**src/rtl/prog_loader_mem_pkg.sv**
```systemverilog
// Shared types and constants for the program memory and its byte-serial loader.
package prog_loader_mem_pkg;

    localparam int PROG_DEPTH = 16;
    localparam int PROG_AW    = 4;
    localparam int PROG_DW    = 8;

    localparam logic [PROG_DW-1:0] NOP_WORD = 8'h00;

    typedef enum logic [1:0] {
        RUN  = 2'd0,
        LOAD = 2'd1,
        DONE = 2'd2
    } loader_state_t;

    typedef struct packed {
        logic [PROG_AW-1:0] addr;
    } virt_addr_t;

    // Only virt_addr.addr selects an instruction; seg is carried for the core's benefit.
    typedef struct packed {
        logic [3:0] seg;
        virt_addr_t virt_addr;
    } addr_t;

    typedef struct packed {
        logic [3:0] opcode;
        logic [3:0] imm;
    } data_t;

endpackage

```
**src/rtl/prog_mem_array.sv**
```systemverilog
// DEPTH x DW register file: one combinational read port, one synchronous write port, async clear.
module prog_mem_array #(
    parameter int DEPTH = 16,
    parameter int AW    = 4,
    parameter int DW    = 8
) (
    input  logic          i_clk,
    input  logic          i_rst,
    input  logic          i_we,
    input  logic [AW-1:0] i_waddr,
    input  logic [DW-1:0] i_wdata,
    input  logic [AW-1:0] i_raddr,
    output logic [DW-1:0] o_rdata
);

    logic [DEPTH-1:0][DW-1:0] r_mem;

    always_ff @(posedge i_clk or posedge i_rst) begin
        if (i_rst) begin
            r_mem <= '0;
        end else if (i_we) begin
            r_mem[i_waddr] <= i_wdata;
        end
    end

    assign o_rdata = r_mem[i_raddr];

endmodule

```
**src/rtl/prog_loader_mem.sv**
```systemverilog
// Program memory feeding the CPU core, rewritable at run time through a valid/ready byte port.
module prog_loader_mem
    import prog_loader_mem_pkg::*;
#(
    parameter int DEPTH = PROG_DEPTH,
    parameter int AW    = PROG_AW,
    parameter int DW    = PROG_DW
) (
    input  logic          i_clock,
    input  logic          i_reset,
    input  addr_t         i_addr,
    output data_t         o_data,
    output logic          o_cpu_hold,
    input  logic          i_ld_start,
    input  logic          i_ld_abort,
    input  logic          i_ld_valid,
    input  logic [DW-1:0] i_ld_data,
    output logic          o_ld_ready,
    output logic          o_ld_done,
    output logic [AW:0]   o_ld_count,
    output logic [DW-1:0] o_ld_sum
);

    loader_state_t r_state;
    logic [AW-1:0] r_ptr;
    logic [AW:0]   r_ld_count;
    logic [DW-1:0] r_ld_sum;
    logic          r_ld_ready;
    logic          r_ld_done;

    logic          w_hs;
    logic          w_last;
    logic [DW-1:0] w_rdata;
    logic          w_unused;

    assign w_hs     = i_ld_valid & r_ld_ready;
    assign w_last   = w_hs && (r_ptr == AW'(DEPTH - 1));
    assign w_unused = &{1'b0, i_addr.seg};

    prog_mem_array #(
        .DEPTH (DEPTH),
        .AW    (AW),
        .DW    (DW)
    ) u_mem (
        .i_clk   (i_clock),
        .i_rst   (i_reset),
        .i_we    (w_hs),
        .i_waddr (r_ptr),
        .i_wdata (i_ld_data),
        .i_raddr (i_addr.virt_addr.addr),
        .o_rdata (w_rdata)
    );

    always_ff @(posedge i_clock or posedge i_reset) begin
        if (i_reset) begin
            r_state    <= RUN;
            r_ptr      <= '0;
            r_ld_count <= '0;
            r_ld_sum   <= '0;
            r_ld_ready <= 1'b0;
            r_ld_done  <= 1'b0;
        end else begin
            case (r_state)
                RUN: begin
                    if (i_ld_start) begin
                        r_state    <= LOAD;
                        r_ptr      <= '0;
                        r_ld_count <= '0;
                        r_ld_sum   <= '0;
                        r_ld_ready <= 1'b1;
                    end
                end
                LOAD: begin
                    if (w_hs) begin
                        r_ptr      <= r_ptr + 1'b1;
                        r_ld_count <= r_ld_count + 1'b1;
                        r_ld_sum   <= r_ld_sum + i_ld_data;
                    end
                    // A byte arriving with abort is still counted above before leaving.
                    if (w_last || i_ld_abort) begin
                        r_state    <= DONE;
                        r_ld_ready <= 1'b0;
                        r_ld_done  <= 1'b1;
                    end
                end
                DONE: begin
                    r_state   <= RUN;
                    r_ld_done <= 1'b0;
                end
                default: begin
                    r_state    <= RUN;
                    r_ld_ready <= 1'b0;
                    r_ld_done  <= 1'b0;
                end
            endcase
        end
    end

    // The core sees NOPs whenever it is held, so nothing half-loaded is ever fetched.
    assign o_data     = (r_state == RUN) ? data_t'(w_rdata) : data_t'(NOP_WORD);
    assign o_cpu_hold = (r_state != RUN);
    assign o_ld_ready = r_ld_ready;
    assign o_ld_done  = r_ld_done;
    assign o_ld_count = r_ld_count;
    assign o_ld_sum   = r_ld_sum;

endmodule

```
**config.mk**
```make
export PLATFORM = ihp-sg13g2
export DESIGN_NAME = prog_loader_mem
export DESIGN_NICKNAME = d
export VERILOG_FILES = /design/src/rtl/prog_loader_mem_pkg.sv /design/src/rtl/prog_mem_array.sv /design/src/rtl/prog_loader_mem.sv
export SDC_FILE = /design/constraint.sdc
export NUM_CORES = 1
export LEC_CHECK = 0
export BUFFER_PORTS_ARGS = -buffer_cell sg13g2_buf_2
export CAP_MARGIN = 15
export CORE_ASPECT_RATIO = 1.5
export CORE_MARGIN = 25
export CORE_UTILIZATION = 55
export DETAILED_ROUTE_END_ITERATION = 10
export PLACE_DENSITY = 0.76
export SYNTH_ARGS = -nofsm -noshare
export SYNTH_HDL_FRONTEND = slang
export SYNTH_SLANG_ARGS = --single-unit
```
**constraint.sdc**
```tcl
create_clock -name i_clock -period 4.6 [get_ports i_clock]
set_input_delay 1.15 -clock i_clock [delete_from_list [all_inputs] [get_ports i_clock]]
set_output_delay 1.15 -clock i_clock [all_outputs]
set_load 0.005 [all_outputs]
```
==> impl_metrics.csv, run 1 <==
group,metric,value,unit
floorplanning,start_util,56.60,%
timing,timing.final.crit_share,77.58,%
synth,synth_fp_nets,554,
layout,nets,655,
layout,area_delta_synth_final,14.67,%
timing,tightest_slew,1.124,ns
setup_path,worst_path_max_delay_cell,"buf_1",
grt,grt_usage,7.220,%
synth,yosysWarnings,1,
cts,cts_setup_buffers,0,
setup_path,ff2ff_setup_slack,2.77,ns
cts,clock_sinks,149,
setup_path,cp_cell_sequence,"buf_2 > buf_1 > buf_1 > mux4_1 > mux4_1 > nor2b_1 > buf_2",
timing,drv_fanout,1,
synth,yosysUniqueCellTypes,32,
floorplanning,dieWidth,176.2,µm
setup_path,worstSetupEndpointType,"primary output",
outcome,violations,"fanout limit",
cts,clock_latency,0.37,ns
cts,root_buffer,"buf_8",
cts,cts_resized,0,
detailed_routing,drtPass1Iterations,4,
floorplanning,core,23200,µm²
synth,syn_area_per_cell,24.64,µm²
outcome,status,"complete, but fails checks",
synth,syn_area,13130,µm²
setup_path,r2r-end,"u_mem.r_mem[7]",
detailed_routing,viasPerCell,7.184,
synth,syn_inst,533,
timing,setup_slack,1.031,ns
layout,drive_above_1_share,14.77,%
setup_path,path_class,"input port to primary output",
setup_path,cp_max_fo,8,
power_and_ir_drop,p_per_area,266.4,nW/µm²
setup_path,crit_buf_inv,4,
detailed_routing,drtIter0Drc,264,
grt,grt_max_degree,17,
placed_design,dpl.hpwl,16.33,mm
timing,slew_violations,0,
timing,final-hold-violation-count,0,
setup_path,cp-start-kind,"input port",
detailed_routing,final_antenna_net_count,0,
timing,timing.fmax,280.2,MHz
timing,setup-tns-final,0,ns
detailed_routing,wl_per_cell,34.66,µm
floorplanning,num_rows,49,
synth,ys_seq_area_share,55.57,%
cts,cts_inserted_buffers,49,
timing,clock_skew,0.008865,ns
floorplanning,die-area,42150,µm²
timing,rsz0062_at_grt,"false",
layout,mostFrequentLayoutCell,"dfrbpq_1",
cts,clk_pin_slew,0.03,ns
flow_run,maxCapViolations,0,
synth,ys_seq_elements,149,
cts,htreeDepth,5,
grt,antenna_found_initial,0,
timing,setup_viol,0,
setup_path,timing.rr.start,"o_ld_ready",
grt,globalRoute.totalOverflow,0,
floorplanning,die_h,239.3,µm
placed_design,post_dp_cell_area,13500,µm²
cts,cts_tree,"done",
layout,insertedDiodeCount,0,
placed_design,io_buffers,40,
detailed_routing,route.vias.total,4619,
timing,slew_headroom,55.15,%
timing,timing.final.crit_period,3.569,ns
power_and_ir_drop,ir_worst_vdd,0.001971,V
min_path,hold_path.class,"register to register",
setup_path,critPathRequiredTime,3.45,ns
setup_path,cp_top_family,"buffers and inverters",
layout,fin_area,15060,µm²
placed_design,dpl_worst_slack,1.006,ns
cts,clockBufferDepth,3,
grt,grt_pass1_wl,35.12,mm
min_path,worstHoldPathCells,2,
floorplanning,io_pins,45,
cts,cts_hold_buf,0,
setup_path,cpPeakStageDelay,0.30,ns
detailed_routing,drc,0,
min_path,hp-start,"o_ld_done",
min_path,hold_end,"o_ld_done",
power_and_ir_drop,p_leak,629.5,nW
setup_path,crit_arrival,2.42,ns
floorplanning,tapCellCount,0,
placed_design,place_congestion,0.5164,
setup_path,rr_worst_depth,3,
detailed_routing,wl,22.29,mm
grt,grt_pass1_vias,4936,
layout,final_cell_mix,"dfrbpq_1 (149), mux2_1 (128), buf_1 (64)",
## flip-flops by register name (all words and copies together) (netlist names)
signal	count
r_ptr	4
o_ld_count	5
o_ld_done	1
r_state	2
o_ld_ready	1
o_ld_sum	8
u_mem.r_mem	128
## stage by stage
step | cells | utilization [%] | hold slack [ns] | power (mW)
floorplan | 533 | - | 0.2693 | 2.408
global placement | 583 | 58.17 | 0.2733 | 2.510
detailed placement | 583 | 58.17 | 0.2748 | 2.537
CTS | 643 | 64.91 | 0.2821 | 4.016
global route | 643 | 64.91 | 0.2955 | 4.127
finish | 643 | 64.91 | 0.2803 | 4.012
## cells in the mapped netlist, drive strengths merged
master	instances	area share [%]
inv	6	0.25
mux4	40	12
nor3	4	0.28
nand2	26	1.4
nor2b	8	0.55
and3	1	0.097
and2	11	0.77
or2	5	0.35
nand3b	5	0.48
dfrbpq	149	56
a221oi	2	0.22
xor2	4	0.44
or3	2	0.19
nand2b	3	0.21
a21oi	8	0.59
a21o	7	0.68
o21ai	27	1.9
buf	54	3.5
nand3	5	0.35
nor4	8	0.91
nand4	3	0.25
xnor2	3	0.33
mux2	128	18
nor2	24	1.4
## layer usage
metal | track usage [%] | vias up | wire length, µm
Metal5 | 0 | - | 0
Metal4 | 0 | 0 | 412
Metal3 | 11.00 | 80 | 9473
Metal2 | 18.67 | 2236 | 12400
Metal1 | - | 2303 | -
## report_power, final
group	switching (mW)	internal (mW)
Clock	0.453	1.04
Combinational	0.196	0.237
Sequential	0.0842	2.00
Total	0.733	3.28
## layout make-up
class                      count  area (µm²)
timing repair buffer         104       827.4
fill                        1000        8143
sequential                   149        7299
multi-input combinational    324        5338
clock buffer                  49        1504
inverter                       6       32.66
clock inverter                11       59.88
## worst register-to-register path, stage by stage, from the launching register on
cell	delay [ns]
dfrbpq_1	0.23
nand2_1	0.21
nor4_1	0.93
mux2_1	0.33
## how the worst max path moves through the flow
stage               cells after the start             to  slack [ns]      start
floorplan                               1  o_ld_count[0]        0.70    i_reset
global placement                        7      o_data[1]        1.04  i_addr[2]
detailed placement                      7      o_data[1]        1.01  i_addr[2]
CTS                                     7      o_data[1]        1.01  i_addr[2]
global route                            7      o_data[5]        0.95  i_addr[0]
finish                                  7      o_data[1]        1.03  i_addr[2]
## logic make-up (layout without fill, tap and decap cells)
kind of cell | after synthesis | in the layout | synth area share, %
flip-flops | 149 | 149 | 55.57
AO/OA/AOI/OAI | 44 | 44 | 3.357
AND/OR/NAND/NOR | 105 | 105 | 7.225
multiplexers | 168 | 168 | 29.29
XOR/XNOR | 7 | 7 | 0.7736
buffers and inverters | 60 | 170 | 3.785
(Power assumes the default switching activity.)
==> run 2: changes to the inputs <==
--- a/config.mk
+++ b/config.mk
@@ -9,9 +9,9 @@
 export CAP_MARGIN = 15
 export CORE_ASPECT_RATIO = 1.5
 export CORE_MARGIN = 25
-export CORE_UTILIZATION = 55
+export CORE_UTILIZATION = 54
 export DETAILED_ROUTE_END_ITERATION = 10
-export PLACE_DENSITY = 0.76
+export PLACE_DENSITY = 0.78
 export SYNTH_ARGS = -nofsm -noshare
 export SYNTH_HDL_FRONTEND = slang
 export SYNTH_SLANG_ARGS = --single-unit
==> constraint.sdc (replaced) <==
create_clock -name i_clock -period 3 [get_ports i_clock]
set_input_delay 0.75 -clock i_clock [delete_from_list [all_inputs] [get_ports i_clock]]
set_output_delay 0.75 -clock i_clock [all_outputs]
set_load 0.005 [all_outputs]
==> impl_metrics.csv, run 2 (synthesis gave the netlist of run 1 again) <==
group,metric,value,unit
detailed_routing,drc,0,
floorplanning,num_rows,50,
layout,nets,659,
layout,num-fill-cells,1061,
floorplanning,die_h,241.0,µm
detailed_routing,drtIter0Drc,203,
detailed_routing,route.vias.total,4594,
floorplanning,tapCellCount,0,
power_and_ir_drop,combinationalPowerShare,10.7,%
power_and_ir_drop,p_sw_share,18.14,%
placed_design,placed_cells,587,
floorplanning,die-area,42740,µm²
min_path,hold_path.class,"register to register",
cts,cts_hold_buf,0,
layout,top_register,"u_mem.r_mem",
placed_design,io_buffers,40,
detailed_routing,wl,21.93,mm
layout,final_cell_mix,"dfrbpq_1 (149), mux2_1 (128), buf_1 (63)",
timing,slew_headroom,73.90,%
detailed_routing,final_antenna_net_count,0,
detailed_routing,viasPerCell,7.100,
timing,slew_violations,0,
grt,antenna_found_initial,0,
power_and_ir_drop,p_leak,673.8,nW
cts,root_buffer,"buf_8",
grt,grt_pass1_wl,34.64,mm
power_and_ir_drop,p_per_area,406.5,nW/µm²
timing,timing.fmax,395.2,MHz
cts,clockBufferDepth,3,
power_and_ir_drop,p_switching,1.113,mW
power_and_ir_drop,ir_worst_vdd,0.005056,V
timing,setup_viol,0,
timing,holdWs,0.2863,ns
setup_path,path_class,"input port to primary output",
detailed_routing,wl_per_cell,33.89,µm
timing,drv_fanout,1,
placed_design,place_congestion,0.5309,
detailed_routing,drtPass1Iterations,4,
outcome,status,"complete, but fails checks",
setup_path,cp-start-kind,"input port",
floorplanning,io_pins,45,
grt,globalRoute.totalOverflow,0,
layout,largest_reg_flops,128,
timing,final-hold-violation-count,0,
setup_path,critPathRequiredTime,2.25,ns
cts,clk_pin_slew,0.03,ns
power_and_ir_drop,pwr-share-seq,52.1,%
grt,grt_max_degree,17,
cts,clock_sinks,149,
cts,cts_tree,"done",
setup_path,worstSetupEndpointType,"primary output",
setup_path,crit_arrival,1.78,ns
timing,timing.final.crit_share,84.34,%
grt,grt_pass1_vias,4916,
layout,area_delta_synth_final,14.97,%
layout,utilization,63.05,%
grt,grt_usage,7.068,%
timing,tightest_slew,0.6545,ns
floorplanning,core,23950,µm²
power_and_ir_drop,intPower,5.025,mW
layout,drive_above_1_share,15.61,%
cts,cts_resized,0,
min_path,worstHoldPathCells,2,
cts,cts_setup_buffers,0,
outcome,violations,"fanout limit",
timing,clock_skew,0.009821,ns
power_and_ir_drop,power,6.139,mW
layout,insertedDiodeCount,0,
floorplanning,start_util,54.84,%
layout,mostFrequentLayoutCell,"dfrbpq_1",
setup_path,rr_worst_depth,4,
power_and_ir_drop,clock_power_share,37.2,%
floorplanning,dieWidth,177.3,µm
layout,stdcell_count,647,
cts,clock_latency,0.37,ns
timing,timing.final.crit_period,2.530,ns
cts,htreeDepth,5,
timing,setup-tns-final,0,ns
timing,rsz0062_at_grt,"false",
flow_run,maxCapViolations,0,
placed_design,dpl.hpwl,16.52,mm
cts,cts_inserted_buffers,49,
setup_path,cp_max_fo,6,
-- run 2: changes by cell type in the layout (fill, tap and decap cells not counted) --
cell,change
buf_1,-1
inv_2,+1
buf_2,+5
inv_1,-1
-- run 2: cell type report --
cell class | count | area [µm²] | area share, %
clock buffers | 49 | 1504 | 9.960
clock inverters | 11 | 59.88 | 0.3965
inverters | 6 | 34.47 | 0.2283
multi-input cells | 324 | 5338 | 35.35
flip-flops and latches | 149 | 7299 | 48.34
repair buffers | 108 | 865.5 | 5.731
-- run 2: worst max-delay path, stage by stage --
cell and delay [ns]:
buf_2 0.10, buf_1 0.26, mux4_1 0.31, mux4_1 0.19
nor2b_1 0.08, buf_2 0.08
-- run 2: per-layer routing --
metal	routed length [µm]	vias to the layer above	global-route usage, %
Metal5	0	-	0
Metal4	407	0	0
Metal3	9100	61	10.56
Metal2	12420	2216	18.54
Metal1	-	2317	-
-- run 2: through the flow --
step                      area, µm²  setup slack (ns)
final                         15100            0.4699
after global placement        13540            0.4583
after detailed placement      13540            0.4475
after global routing          15100            0.3993
after CTS                     15100            0.4500
after floorplan               13140            0.6014
-- run 2: worst paths after layout --
kind,start,endpoint,slack (ns)
setup / recovery,i_addr[0],o_data[2],0.47
hold / removal,o_ld_done,o_ld_done,0.29
setup reg to reg,r_ptr[2],u_mem.r_mem[112],1.38
hold reg to reg,o_ld_done,o_ld_done,0.29
max in group asynchronous,i_reset,u_mem.r_mem[122],1.60
min in group asynchronous,i_reset,u_mem.r_mem[20],0.79
-- run 2: power groups by stage --
stage / Combinational (mW) / Clock, mW / Sequential [mW]
6_report: 0.656 / 2.28 / 3.20
3_5_place_dp: 0.660 / 0 / 3.22
2_1_floorplan: 0.502 / 0 / 3.18
5_1_grt: 0.721 / 2.38 / 3.22
4_1_cts: 0.665 / 2.29 / 3.20
3_3_place_gp: 0.640 / 0 / 3.20
==> run 3: changes to the inputs <==
--- a/config.mk
+++ b/config.mk
@@ -5,6 +5,7 @@
 export SDC_FILE = /design/constraint.sdc
 export NUM_CORES = 1
 export LEC_CHECK = 0
+export ABC_AREA = 1
 export BUFFER_PORTS_ARGS = -buffer_cell sg13g2_buf_2
 export CAP_MARGIN = 15
 export CORE_ASPECT_RATIO = 1.5
==> constraint.sdc (replaced) <==
create_clock -name i_clock -period 2.03 [get_ports i_clock]
set_input_delay 0.5075 -clock i_clock [delete_from_list [all_inputs] [get_ports i_clock]]
set_output_delay 0.5075 -clock i_clock [all_outputs]
set_load 0.005 [all_outputs]
==> impl_metrics.csv, run 3 <==
group,metric,value,unit
timing,tightest_slew,0.2458,ns
placed_design,dpl.hpwl,19.63,mm
layout,largest_reg_flops,128,
setup_path,cp_cell_sequence,"buf_16 > buf_16 > buf_1 > nand2b_1 > o21ai_1 > o21ai_1 > a21oi_1 > a221oi_1 > buf_2",
setup_path,worstSetupEndpointType,"primary output",
floorplanning,dieWidth,177.6,µm
setup_path,cp-start-kind,"input port",
floorplanning,io_pins,45,
layout,top_register,"u_mem.r_mem",
setup_path,ff2ff_setup_slack,0.73,ns
setup_path,worst_path_max_delay_cell,"a221oi_1",
setup_path,worst-path-stages,9,
layout,num-fill-cells,1142,
cts,clockBufferDepth,3,
timing,rsz0062_at_grt,"true",
synth,syn_inst,846,
setup_path,cp_top_family,"compound AO/OA/AOI/OAI gates",
layout,mostFrequentLayoutCell,"nand2_1",
synth,yosysWarnings,1,
synth,synth_fp_nets,867,
timing,drv_fanout,1,
layout,area_delta_synth_final,21.45,%
floorplanning,core,23950,µm²
detailed_routing,wl_per_cell,25.28,µm
detailed_routing,route.vias.total,6550,
placed_design,placed_cells,971,
grt,grt_max_degree,17,
grt,grt_pass1_wl,41.03,mm
synth,synth_commonest_cells,"nand2_1 (181), o21ai_1 (162), dfrbpq_1 (149)",
grt,antenna_found_initial,0,
timing,setup_viol,0,
synth,syn_area,13190,µm²
floorplanning,start_util,55.07,%
cts,clock_sinks,149,
flow_run,maxCapViolations,0,
grt,grt_pass1_vias,6152,
floorplanning,die-area,42870,µm²
power_and_ir_drop,p_switching,2.079,mW
floorplanning,num_rows,50,
placed_design,io_buffers,40,
setup_path,cp_max_fo,7,
cts,root_buffer,"buf_8",
timing,timing.fmax,502.5,MHz
synth,synth_most_common_cell,"nand2_1",
setup_path,crit_arrival,1.48,ns
detailed_routing,wl,26.16,mm
outcome,status,"complete, but fails checks",
timing,final-hold-violation-count,0,
synth,yosys-top-cells-area,"dfrbpq_1 (55%), o21ai_1 (11%), nand2_1 (10%)",
synth,post-synth-top-area-fraction,55.34,%
floorplanning,tapCellCount,0,
detailed_routing,wl_metal4,1.219,mm
min_path,worstHoldPathCells,1,
power_and_ir_drop,p_leak,610.3,nW
power_and_ir_drop,combinationalPowerShare,14.2,%
setup_path,critPathRequiredTime,1.52,ns
cts,cts_inserted_buffers,49,
synth,ys_seq_elements,149,
timing,setup-tns-final,0,ns
layout,nets,1047,
timing,slew_headroom,90.20,%
power_and_ir_drop,intPower,7.917,mW
setup_path,crit_buf_inv,4,
detailed_routing,final_antenna_net_count,0,
timing,clock_skew,0.005611,ns
synth,ys.flop_type,"dfrbpq_1",
cts,cts_hold_buf,0,
synth,syn_area_per_cell,15.59,µm²
power_and_ir_drop,p_sw_share,20.80,%
layout,stdcell_count,1035,
outcome,violations,"fanout limit",
setup_path,timing.rr.start,"r_state[0]",
power_and_ir_drop,clock_power_share,33.7,%
placed_design,place_congestion,0.5097,
timing,timing.final.crit_period,1.990,ns
setup_path,rr_worst_depth,10,
timing,timing.final.crit_share,98.03,%
detailed_routing,viasPerCell,6.329,
synth,yosys.area.top_type,"dfrbpq_1",
timing,slew_violations,0,
power_and_ir_drop,pwr-share-seq,52.0,%
setup_path,path_class,"input port to primary output",
grt,globalRoute.totalOverflow,0,
min_path,hold_path.class,"register to register",
grt,grt_usage,8.326,%
detailed_routing,drtPass1Iterations,5,
floorplanning,die_h,241.4,µm
min_path,hold_end,"o_ld_count[4]",
layout,insertedDiodeCount,0,
detailed_routing,drc,0,
detailed_routing,drt-metal2-wl,14.72,mm
layout,drive_above_1_share,14.01,%
cts,htreeDepth,5,
power_and_ir_drop,ir_worst_vdd,0.01012,V
detailed_routing,wl_metal3,10.16,mm
synth,yosysUniqueCellTypes,24,
min_path,hp-start,"o_ld_count[4]",
synth,ys_seq_area_share,55.34,%
power_and_ir_drop,p_per_area,624.1,nW/µm²
cts,clock_latency,0.37,ns
cts,cts_tree,"done",
setup_path,cpPeakStageDelay,0.23,ns
cts,clk_pin_slew,0.03,ns
detailed_routing,drtIter0Drc,452,
setup_path,r2r-end,"r_ptr[3]",
layout,final_cell_mix,"nand2_1 (181), o21ai_1 (162), dfrbpq_1 (149)",
[run 3: cell count changes after synthesis, sizes merged, moves of 5 or more]
cell    delta
o21ai    +135
nor2b      -6
nand2    +169
nor4       -8
nand3     +81
inv       +35
mux4      -40
a21oi     +21
and2       -9
nand2b    +86
or2        -5
mux2     -128
a21o       -6
[run 3: worst max-delay path by stage]
stage | slack (ns) | start | endpoint
after global routing | -0.01 | i_addr[2] | o_data[1]
after detailed placement | -0.06 | i_addr[2] | o_data[1]
after CTS | 0.005 | i_addr[2] | o_data[1]
final | 0.04 | i_addr[2] | o_data[0]
after floorplan | 0.02 | i_reset | o_ld_count[0]
after global placement | -0.06 | i_addr[2] | o_data[2]
[run 3: what timing repair did]
| item | 4_1_cts | 5_1_grt |
|---|---|---|
| endpoints found under the setup margin | 7 | 8 |
| pin swaps | 0 | 3 |
| setup buffers | 0 | 4 |
| gates resized for setup | 2 | 7 |
| gates cloned | 0 | 0 |
[run 3: layer usage]
layer | part of all wire (%) | GRT usage, % | vias to the layer above
Metal4 | 4.7 | 0 | 7
Metal5 | 0.24 | 0 | -
Metal3 | 39 | 11.37 | 209
Metal2 | 56 | 23.20 | 3027
Metal1 | - | - | 3307
[run 3: logic make-up (layout without fill, tap and decap cells)]
kind of cell / after synthesis / count (layout) / synth area share [%]
flops: 149 / 149 / 55.34
compound gates: 196 / 196 / 13.65
xor+xnor: 6 / 6 / 0.6603
buf+inv: 91 / 280 / 4.719
simple gates: 404 / 404 / 25.63
[run 3: per-stage QoR]
| step | utilization, % | hold WS, ns | instance area, µm² | power [mW] | worst slack (ns) |
|---|---|---|---|---|---|
| after CTS | 66.34 | 0.2868 | 15890 | 9.992 | 0.004948 |
| after global routing | 66.88 | 0.2969 | 16020 | 10.37 | -0.01352 |
| after floorplan | - | 0.2657 | 13190 | 6.112 | 0.01872 |
| after global placement | 59.80 | 0.2725 | 14320 | 6.565 | -0.05820 |
| final | 66.88 | 0.2842 | 16020 | 9.997 | 0.03992 |
| after detailed placement | 59.80 | 0.2784 | 14320 | 6.627 | -0.06489 |
[run 3: final cells by class]
type | instances | area (µm²) | share of cell area (%)
Sequential cell | 149 | 7299 | 45.57
Inverter | 41 | 241.3 | 1.507
Clock inverter | 11 | 59.88 | 0.3738
Clock buffer | 49 | 1504 | 9.391
Timing Repair Buffer | 179 | 1646 | 10.27
Multi-Input combinational cell | 606 | 5267 | 32.88
[run 3: power groups by stage]
stage / sequential [mW] / combinational [mW] / clock, mW
2_1_floorplan: 5.16 / 0.948 / 0
3_3_place_gp: 5.22 / 1.34 / 0
3_5_place_dp: 5.23 / 1.40 / 0
4_1_cts: 5.21 / 1.40 / 3.38
5_1_grt: 5.26 / 1.60 / 3.52
6_report: 5.20 / 1.42 / 3.37
[run 3: worst reg2reg max path, stage by stage, from the launching register on]
cell and delay [ns]:
dfrbpq_1 0.20, inv_1 0.06, nor2_2 0.09, inv_1 0.06, nor2_2 0.09, nor2_2 0.07, buf_1 0.16, nor3_1 0.16
nand2_1 0.11, xnor2_1 0.12, nor2_1 0.06
